[src/rtl/control_pkg.sv]
// Shared BN254 accelerator control types: instructions, ROM words,
// and the micro-op bundle handed to the Fp/Fp2 issue stage.
package CONTROL;

   typedef logic [6:0] operation_t;

   typedef struct packed {
      logic [3:0] end_mop_cnt;
      logic [2:0] cm;
      logic       me;
   } sub_op_t;

   typedef struct packed {
      operation_t op;
      sub_op_t    sub_op;
   } opcode_t;

   typedef struct packed {
      opcode_t    opcode;
      logic [6:0] dst;
      logic [6:0] src0;
      logic [6:0] src1;
   } instruction_t;

   typedef struct packed {
      logic [1:0] inve;
      logic [1:0] pos;
      logic [1:0] pom3;
      logic [1:0] pom2;
      logic [1:0] pom1;
      logic [3:0] pm;
      logic [2:0] cm;
      logic       offset_dst;
      logic       offset_src0;
      logic       offset_src1;
   } ctrl_sig_offset_t;

   typedef struct packed {
      logic [1:0] inve;
      logic [1:0] pos;
      logic [1:0] pom3;
      logic [1:0] pom2;
      logic [1:0] pom1;
      logic [3:0] pm;
      logic [2:0] cm;
      logic       me1;
      logic       me0;
   } ctrl_sig_t;

   typedef struct packed {
      ctrl_sig_t  csig;
      logic [8:0] dst;
      logic [8:0] src0;
      logic [8:0] src1;
   } micro_ops_t;

endpackage

[src/rtl/mop_sequencer_if.sv]
// Instruction, microcode ROM and micro-op handshake bundle
// around the micro-op sequencer.
interface mop_sequencer_if;
   import CONTROL::*;

   logic             inst_valid;
   logic             inst_ready;
   instruction_t     inst;
   logic             rom_en;
   logic [10:0]      rom_addr;
   ctrl_sig_offset_t rom_data;
   logic             mop_valid;
   logic             mop_ready;
   micro_ops_t       mop;
   logic             mop_last;
   logic             busy;

   modport master (
      input  inst_valid, inst, rom_data, mop_ready,
      output inst_ready, rom_en, rom_addr,
      output mop_valid, mop, mop_last, busy
   );

   modport slave (
      output inst_valid, inst, rom_data, mop_ready,
      input  inst_ready, rom_en, rom_addr,
      input  mop_valid, mop, mop_last, busy
   );
endinterface

[src/rtl/mop_sequencer.sv]
// Expands one accelerator instruction into end_mop_cnt+1 micro-ops
// using a synchronous microcode ROM, with valid/ready on both sides.
module mop_sequencer
   import CONTROL::*;
#(
   parameter int MOP_CNT_W  = 4,
   parameter int ROM_ADDR_W = 11
) (
   input logic            clk,
   input logic            rst,
   mop_sequencer_if.master bus
);

   typedef enum logic {IDLE, ISSUE} state_t;

   state_t                state, state_nxt;
   logic [MOP_CNT_W-1:0]  idx, idx_nxt;
   instruction_t          ir;
   logic                  adv, last, issue, rdy, accept;
   logic [ROM_ADDR_W-1:0] addr;

   logic       s1_valid, s1_last, s1_me;
   logic [2:0] s1_cm;
   logic [6:0] s1_dst, s1_src0, s1_src1;

   ctrl_sig_offset_t rd;
   micro_ops_t       mop_nxt;

   assign adv  = !bus.mop_valid | bus.mop_ready;
   assign last = idx == ir.opcode.sub_op.end_mop_cnt;

   always_comb begin
      state_nxt = state;
      idx_nxt   = idx;
      issue     = 1'b0;
      rdy       = 1'b0;
      unique case (state)
         IDLE: begin
            rdy = 1'b1;
            if (bus.inst_valid) begin
               state_nxt = ISSUE;
               idx_nxt   = '0;
            end
         end
         ISSUE: begin
            issue = adv;
            rdy   = last & adv;
            if (adv) begin
               if (!last) begin
                  idx_nxt = idx + 1'b1;
               end else begin
                  idx_nxt   = '0;
                  state_nxt = bus.inst_valid ? ISSUE : IDLE;
               end
            end
         end
         default: state_nxt = IDLE;
      endcase
   end

   always_ff @(posedge clk) begin
      if (rst) begin
         state <= IDLE;
         idx   <= '0;
      end else begin
         state <= state_nxt;
         idx   <= idx_nxt;
      end
   end

   assign accept = bus.inst_valid & rdy & !rst;
   assign addr   = rst ? '0 : {ir.opcode.op, idx};

   assign bus.inst_ready = rdy & !rst;
   assign bus.rom_en     = issue & !rst;
   assign bus.rom_addr   = addr;
   assign bus.busy       = (state == ISSUE) | s1_valid | bus.mop_valid;

   // ROM cm of zero means "use the instruction's own cm"
   always_comb begin
      rd                = bus.rom_data;
      mop_nxt           = '0;
      mop_nxt.csig.inve = rd.inve;
      mop_nxt.csig.pos  = rd.pos;
      mop_nxt.csig.pom3 = rd.pom3;
      mop_nxt.csig.pom2 = rd.pom2;
      mop_nxt.csig.pom1 = rd.pom1;
      mop_nxt.csig.pm   = rd.pm;
      mop_nxt.csig.cm   = (rd.cm != 3'd0) ? rd.cm : s1_cm;
      mop_nxt.csig.me1  = s1_me;
      mop_nxt.csig.me0  = s1_me;
      mop_nxt.dst       = {s1_dst, 1'b0, rd.offset_dst};
      mop_nxt.src0      = {s1_src0, 1'b0, rd.offset_src0};
      mop_nxt.src1      = {s1_src1, 1'b0, rd.offset_src1};
   end

   always_ff @(posedge clk) begin
      if (rst) begin
         ir            <= '0;
         s1_valid      <= 1'b0;
         s1_last       <= 1'b0;
         s1_me         <= 1'b0;
         s1_cm         <= '0;
         s1_dst        <= '0;
         s1_src0       <= '0;
         s1_src1       <= '0;
         bus.mop_valid <= 1'b0;
         bus.mop_last  <= 1'b0;
         bus.mop       <= '0;
      end else begin
         if (accept) ir <= bus.inst;
         if (adv) begin
            s1_valid      <= issue;
            bus.mop_valid <= s1_valid;
            bus.mop_last  <= s1_valid & s1_last;
            if (s1_valid) bus.mop <= mop_nxt;
            if (issue) begin
               s1_last <= last;
               s1_me   <= ir.opcode.sub_op.me;
               s1_cm   <= ir.opcode.sub_op.cm;
               s1_dst  <= ir.dst;
               s1_src0 <= ir.src0;
               s1_src1 <= ir.src1;
            end
         end
      end
   end

endmodule

[src/flat_wrapper.sv]
// flat-port wrapper written by rule: the top's interface ports become plain ports
module mop_sequencer_flat import CONTROL::*;
#(
   parameter int MOP_CNT_W  = 4,
   parameter int ROM_ADDR_W = 11
)
  (clk, rst, bus_inst_valid, bus_inst, bus_rom_data, bus_mop_ready, bus_inst_ready, bus_rom_en, bus_rom_addr, bus_mop_valid, bus_mop, bus_mop_last, bus_busy);
  mop_sequencer_if bus_i ();
  input logic clk;
  input logic rst;
  input wire logic [$bits(bus_i.inst_valid)-1:0] bus_inst_valid;
  input wire logic [$bits(bus_i.inst)-1:0] bus_inst;
  input wire logic [$bits(bus_i.rom_data)-1:0] bus_rom_data;
  input wire logic [$bits(bus_i.mop_ready)-1:0] bus_mop_ready;
  output wire logic [$bits(bus_i.inst_ready)-1:0] bus_inst_ready;
  output wire logic [$bits(bus_i.rom_en)-1:0] bus_rom_en;
  output wire logic [$bits(bus_i.rom_addr)-1:0] bus_rom_addr;
  output wire logic [$bits(bus_i.mop_valid)-1:0] bus_mop_valid;
  output wire logic [$bits(bus_i.mop)-1:0] bus_mop;
  output wire logic [$bits(bus_i.mop_last)-1:0] bus_mop_last;
  output wire logic [$bits(bus_i.busy)-1:0] bus_busy;
  assign bus_i.inst_valid = bus_inst_valid;
  assign bus_i.inst = bus_inst;
  assign bus_i.rom_data = bus_rom_data;
  assign bus_i.mop_ready = bus_mop_ready;
  assign bus_inst_ready = bus_i.inst_ready;
  assign bus_rom_en = bus_i.rom_en;
  assign bus_rom_addr = bus_i.rom_addr;
  assign bus_mop_valid = bus_i.mop_valid;
  assign bus_mop = bus_i.mop;
  assign bus_mop_last = bus_i.mop_last;
  assign bus_busy = bus_i.busy;
  mop_sequencer #(.MOP_CNT_W(MOP_CNT_W), .ROM_ADDR_W(ROM_ADDR_W)) u_core (.clk(clk), .rst(rst), .bus(bus_i));
endmodule
[config.mk]
export PLATFORM = ihp-sg13g2
export DESIGN_NAME = mop_sequencer_flat
export DESIGN_NICKNAME = d
export VERILOG_FILES = /design/src/rtl/control_pkg.sv /design/src/rtl/mop_sequencer_if.sv /design/src/rtl/mop_sequencer.sv /design/src/flat_wrapper.sv
export SDC_FILE = /design/constraint.sdc
export NUM_CORES = 1
export LEC_CHECK = 0
export BUFFER_PORTS_ARGS = -buffer_cell sg13g2_buf_2
export CELL_PAD_IN_SITES_DETAIL_PLACEMENT = 1
export CELL_PAD_IN_SITES_GLOBAL_PLACEMENT = 1
export CORE_MARGIN = 18
export CORE_UTILIZATION = 48
export CTS_BUF_LIST = sg13g2_buf_16
export DETAILED_ROUTE_END_ITERATION = 6
export PLACE_DENSITY_LB_ADDON = 0.1
export SYNTH_ARGS = -nofsm -noshare
export SYNTH_HDL_FRONTEND = slang
export SYNTH_SLANG_ARGS = --single-unit
[constraint.sdc]
create_clock -name clk -period 2.7 [get_ports clk]
set_input_delay 0 -clock clk [delete_from_list [all_inputs] [get_ports clk]]
set_output_delay 0 -clock clk [all_outputs]
set_load 0.03 [all_outputs]
==> flow_summary.json, run 1 <==
{
  "rr_worst_depth": 6,
  "diodes": 0,
  "p_leak_nw": 531,
  "postRouteAntennaNets": 0,
  "final-seq-area_mm2": 0.00549,
  "synth-seq-area-share_pct": 47.5,
  "die_h_um": 191,
  "pin_count": 122,
  "syn_inst": 739,
  "dp_hpwl_um": 20500,
  "cts_buffer_depth": 2,
  "clk_pin_slew_ps": 30,
  "synth_comb_area_leader": "simple AND/OR/NAND/NOR gates",
  "critical-path-max-stage-delay_ps": 310,
  "synth_xor_area_share_pct": 0.503,
  "die_w_um": 191,
  "yosys.area_share.simple_pct": 31.9,
  "portBuffers": 118,
  "cts_made_buffers": 17,
  "vias": 5777,
  "slew_violations": 0,
  "violations": "fanout limit",
  "wl_metal4_um": 626,
  "yosys_warnings": 1,
  "cp.depth": 7,
  "drive_gt1_share_pct": 14.7,
  "worst_ep_required_time_ps": 2700,
  "critPathLaunch": "u_core.idx[0]$_SDFFE_PP0P_",
  "cts_tree": "built",
  "peakVddDrop_uv": 5950,
  "slew-limit-headroom_pct": 87.5,
  "power_density_mw_per_mm2": 328,
  "holdWs_ps": 29.2,
  "cp-start-kind": "flop",
  "routedWlPerCell_um": 25.4,
  "grt_usage_pct": 9.60,
  "drt_iter0_markers": 361,
  "multi_input_area_mm2": 0.00518,
  "crit_buf_inv": 3,
  "max_freq_ghz": 0.590,
  "fin_tns_setup_ps": 0,
  "crit_chain": "xor2_1 > nor4_2 > buf_1 > buf_1 > nand2_1 > a21oi_1 > buf_2",
  "gp_congestion": 0.517,
  "antenna_found_initial": 0,
  "syn_area_per_cell_um2": 15.6,
  "grt_pass1_vias": 6213,
  "outcome": "finished with violations",
  "cts_htree_levels": 4,
  "crit_type": "flop to output port",
  "post-route-drc-count": 0,
  "cts.sinks": 112,
  "avgViaCountPerCell": 5.64,
  "r2r-start": "u_core.idx[0]$_SDFFE_PP0P_",
  "grt_max_degree": 17,
  "endpoint": "bus_inst_ready",
  "tightest_slew_ps": 313,
  "rsz0062_at_grt": "no",
  "grt_pass1_wl_um": 41100,
  "crit_family": "buffers and inverters",
  "syn2layout_area_growth_pct": 24.4,
  "holdPathStages": 3,
  "hold_viol": 0,
  "setup_viol": 0,
  "core_area_mm2": 0.0234,
  "start_util_pct": 49.4,
  "metal3_length_um": 11100,
  "min_period_ps": 1700,
  "reg2reg_to": "u_core.ir[12]$_SDFFE_PP0P_",
  "synth-compound-area-share_pct": 6.68,
  "cp.arrival_ps": 1700,
  "wirelength_um": 26000,
  "wl_metal2_um": 14300,
  "synth.cell_area_mm2": 0.0115,
  "end_kind": "output port",
  "setup_ws_ps": 1000,
  "synth-seq-cells": 112,
  "final_area_mm2": 0.0144,
  "rows": 40,
  "dieArea_mm2": 0.0365,
  "min_path_type": "input port to flop",
  "muxShareOfSynthArea_pct": 5.85,
  "num-fill-cells": 1603,
  "clock-skew-final_ps": 16.7,
  "final_cell_mix": "nand2_1, buf_2, dfrbpq_1, tiehi, buf_1",
  "critPathSlowestCell": "nor4_2",
  "clock_latency_ps": 220,
  "grt_overflow": 0,
  "drv_cap": 0,
  "dpl_cell_area_mm2": 0.0133,
  "routed.top_layer": "Metal4",
  "drv_fanout": 1,
  "root_buffer": "buf_16",
  "worstPathMaxFanout": 8,
  "ys_types": 30,
  "rrSetupSlack_ps": 1150,
  "layout.nets": 1086,
  "crit_top_cell": "buf_1",
  "n_tap_cell": 0,
  "dp_slack_ps": 1150,
  "fin_crit_sh_pct": 62.8,
  "dr.pass1.iters": 4,
  "layout_commonest_cell": "nand2_1"
}
==> tightest hold or removal path, cell delays in order <==
cell	delay, ps
buf_2	60
nand3b_1	40
nand4_1	90
==> registers in the layout, indices dropped and copies added, names as in the netlist <==
signal / count
u_core.s1_me: 1
u_core.s1_valid: 1
u_core.s1_src0: 7
u_core.ir: 36
u_core.bus.mop_valid: 1
u_core.bus.mop_last: 1
u_core.idx: 4
u_core.s1_last: 1
u_core.s1_dst: 7
u_core.s1_cm: 3
u_core.state: 1
u_core.s1_src1: 7
u_core.bus.mop: 42
==> how the worst min path moves through the flow <==
stage	end	from
after global routing	u_core.ir[5]$_SDFFE_PP0P_	bus_inst[5]
after CTS	u_core.ir[30]$_SDFFE_PP0P_	bus_inst[30]
final	u_core.ir[30]$_SDFFE_PP0P_	bus_inst[30]
after detailed placement	u_core.bus.mop[32]$_SDFFE_PP0P_	bus_rom_data[6]
after floorplan	u_core.bus.mop[41]$_SDFFE_PP0P_	bus_rom_data[15]
after global placement	u_core.bus.mop[33]$_SDFFE_PP0P_	bus_rom_data[7]
==> routing by layer <==
metal	vias up	global-route usage (%)
Metal1	3047	-
Metal5	-	0
Metal3	87	14.1
Metal4	0	0.196
Metal2	2643	25.4
==> where the power goes <==
| group | switching [W] | internal [W] |
|---|---|---|
| clock | 0.000464 | 0.000908 |
| sequential | 0.0000582 | 0.00248 |
| combinational | 0.000425 | 0.000378 |
| total | 0.000947 | 0.00377 |
==> synth_stat cells <==
master,count,area (um2)
a21oi_1,77,699
and2_1,3,27.2
and3_1,1,12.7
buf_1,37,269
buf_16,1,45.4
buf_2,22,200
buf_4,6,87.1
buf_8,10,236
dfrbpq_1,112,5490
dlygate4sd1_1,1,14.5
inv_1,2,10.9
mux2_1,24,435
mux2_2,12,240
nand2_1,209,1520
nand2b_1,2,18.1
nand3_1,76,689
nand3b_1,38,483
nand4_1,36,392
nor2_1,4,29.0
nor2b_1,40,363
nor2b_2,2,25.4
nor3_1,2,18.1
nor4_1,4,43.5
nor4_2,1,21.8
o21ai_1,8,72.6
or3_1,2,25.4
or3_2,1,14.5
tiehi,1,7.26
tielo,1,7.26
xor2_1,4,58.1
==> logic make-up (layout without fill, tap and decap cells) <==
| group | count (synthesis) | in the layout |
|---|---|---|
| AO/OA/AOI/OAI | 85 | 85 |
| XOR/XNOR | 4 | 4 |
| buffers and inverters | 79 | 251 |
| flip-flops | 112 | 112 |
| multiplexers | 36 | 36 |
| other | 2 | 115 |
| AND/OR/NAND/NOR | 421 | 421 |
==> area by class of cell <==
class	count	area share [%]
sequential	112	38.2
multi-input combinational	546	36.1
timing repair buffer	232	14.5
tie	115	5.81
clock buffer	17	5.37
inverter	2	0.0758
==> metrics by stage <==
| stage | utilization (%) | total power [W] | instances |
|---|---|---|---|
| 2_1_floorplan | - | 0.00322 | 852 |
| 3_3_place_gp | 56.8 | 0.00331 | 987 |
| 3_5_place_dp | 56.8 | 0.00334 | 987 |
| 4_1_cts | 61.5 | 0.00474 | 1024 |
| 5_1_grt | 61.5 | 0.00489 | 1024 |
| 6_report | 61.5 | 0.00472 | 1024 |
==> timing repair <==
| item | CTS | global route |
|---|---|---|
| hold buffers | 20 | 0 |
| endpoints found under the hold margin | 20 | 0 |
| setup buffers | 0 | 0 |
| resized for setup | 0 | 0 |
No activity file was read; power rests on OpenSTA's default activity.
==> run 2, diff against run 1 <==
Settings changed: CORE_UTILIZATION 48 to 40.
Clock period 2.7 ns to 1.51 ns, I/O delays scaled along.
==> run 2 against run 1 <==
Net effect:
- the run still ends with fanout limit unresolved
- worst hold slack got worse by 11 ps
- final cell count rose by 2.0%
- utilization fell by 9.8 points
- combinational power rose by 86%
- first-iteration DRC count fell by 39%
- via count rose by 0.48%
- power rose by 80%
- critical endpoint unchanged
- largest power group unchanged
==> flow_summary.json, run 2 (synthesis gave the netlist of run 1 again) <==
{
  "outcome": "finished with violations",
  "drv_cap": 0,
  "clk_pin_slew_ps": 30,
  "dp_hpwl_um": 21200,
  "grt_usage_pct": 8.40,
  "worst_ep_required_time_ps": 1510,
  "setup_viol": 0,
  "cts.sinks": 112,
  "dr.pass1.iters": 4,
  "clock_latency_ps": 220,
  "cts_tree": "built",
  "grt_pass1_wl_um": 41800,
  "multi_input_area_mm2": 0.00518,
  "utilization_pct": 51.7,
  "layout_commonest_cell": "nand2_1",
  "final_cell_mix": "nand2_1, buf_2, dfrbpq_1, tiehi, buf_1",
  "fin_tns_setup_ps": 0,
  "cts_buffer_depth": 2,
  "regMostFlops": "u_core.bus.mop",
  "postRouteAntennaNets": 0,
  "p_leak_nw": 822,
  "grt_max_degree": 17,
  "rows": 44,
  "core_area_mm2": 0.0282,
  "cts_htree_levels": 4,
  "min_period_ps": 1360,
  "die_h_um": 206,
  "rrSetupSlack_ps": 150,
  "finalPower_w": 0.00848,
  "portBuffers": 118,
  "antenna_found_initial": 0,
  "root_buffer": "buf_16",
  "start_util_pct": 41.0,
  "slew-limit-headroom_pct": 87.5,
  "crit_type": "flop to output port",
  "metal3_length_um": 11700,
  "critPathLaunch": "u_core.idx[1]$_SDFFE_PP0P_",
  "avgViaCountPerCell": 5.56,
  "gp_congestion": 0.522,
  "die_w_um": 206,
  "max_freq_ghz": 0.734,
  "power_density_mw_per_mm2": 583,
  "cp.arrival_ps": 1360,
  "fin_crit_sh_pct": 90.2,
  "dieArea_mm2": 0.0424,
  "cts_made_buffers": 17,
  "vias": 5805,
  "worstPathMaxFanout": 8,
  "wirelength_um": 26300,
  "dpl_cell_area_mm2": 0.0134,
  "grt_pass1_vias": 6333,
  "wl_metal2_um": 14300,
  "pin_count": 122,
  "final_area_mm2": 0.0146,
  "clock-skew-final_ps": 4.51,
  "hp-start": "bus_inst[29]",
  "peakVddDrop_uv": 19200,
  "top_regs": "u_core.bus.mop: 42 flops, u_core.ir: 36 flops",
  "syn2layout_area_growth_pct": 26.1,
  "wl_metal4_um": 294,
  "diodes": 0,
  "post-route-drc-count": 0,
  "routedWlPerCell_um": 25.2,
  "largest_reg_flops": 42,
  "drive_gt1_share_pct": 16.4,
  "final-seq-area_mm2": 0.00549,
  "holdWs_ps": 17.9,
  "slew_violations": 0,
  "grt_overflow": 0,
  "tightest_slew_ps": 314,
  "min_path_type": "input port to flop",
  "n_tap_cell": 0,
  "r2r-start": "u_core.idx[1]$_SDFFE_PP0P_",
  "layout.nets": 1106,
  "cp-start-kind": "flop",
  "drt_iter0_markers": 220,
  "hold_viol": 0,
  "end_kind": "output port",
  "drv_fanout": 1,
  "violations": "fanout limit",
  "num-fill-cells": 1980
}
-- run 2: cell count changes in the layout (fill, tap and decap cells not counted) --
cell	delta
buf_2	+18
buf_4	+2
-- run 2: routing by layer --
layer | vias up | global-route usage [%] | part of all wire (%)
Metal1 | 3088 | - | -
Metal2 | 2662 | 21.2 | 54
Metal3 | 55 | 13.1 | 45
Metal4 | 0 | 0.0946 | 1.1
Metal5 | - | 0 | 0
-- run 2: path summary, 6_finish.rpt --
| check | end | depth (start not counted) |
|---|---|---|
| setup / recovery | bus_inst_ready | 7 |
| hold reg to reg | u_core.bus.mop[16]$_SDFFE_PP0P_ | 2 |
| hold / removal | u_core.ir[29]$_SDFFE_PP0P_ | 3 |
| setup reg to reg | u_core.ir[10]$_SDFFE_PP0P_ | 6 |
-- run 2: power by group --
part | total, W | internal, W | switching, W
clock | 0.00245 | 0.00162 | 0.000826
combinational | 0.00149 | 0.000724 | 0.000769
sequential | 0.00454 | 0.00444 | 0.000102
total | 0.00848 | 0.00679 | 0.00170
-- run 2: worst max-delay path, stage by stage, from the launching register on --
cell	delay, ps
dfrbpq_1	260
xor2_1	130
nor4_2	200
buf_2	150
buf_4	140
nand2_1	60
a21oi_1	80
buf_2	130
-- run 2: area by class of cell --
class / instances / area share [%]
multi-input cells: 546 / 35.6
flip-flops and latches: 112 / 37.7
repair buffers: 252 / 15.6
inverters: 2 / 0.0748
tie cells: 115 / 5.73
clock buffers: 17 / 5.30
-- run 2: metrics by stage --
| stage | std cells | setup slack (ps) |
|---|---|---|
| after floorplan | 852 | 454 |
| after global placement | 1006 | 160 |
| after detailed placement | 1006 | 75.5 |
| after CTS | 1043 | 45.7 |
| after global routing | 1044 | -9.84 |
| final | 1044 | 148 |
-- run 2: what timing repair did --
item	4_1_cts	5_1_grt
pin swaps	0	1
resized for setup	1	4
hold buffers	20	0
setup endpoints to repair	1	16
setup buffers	0	1
endpoints found under the hold margin	20	0
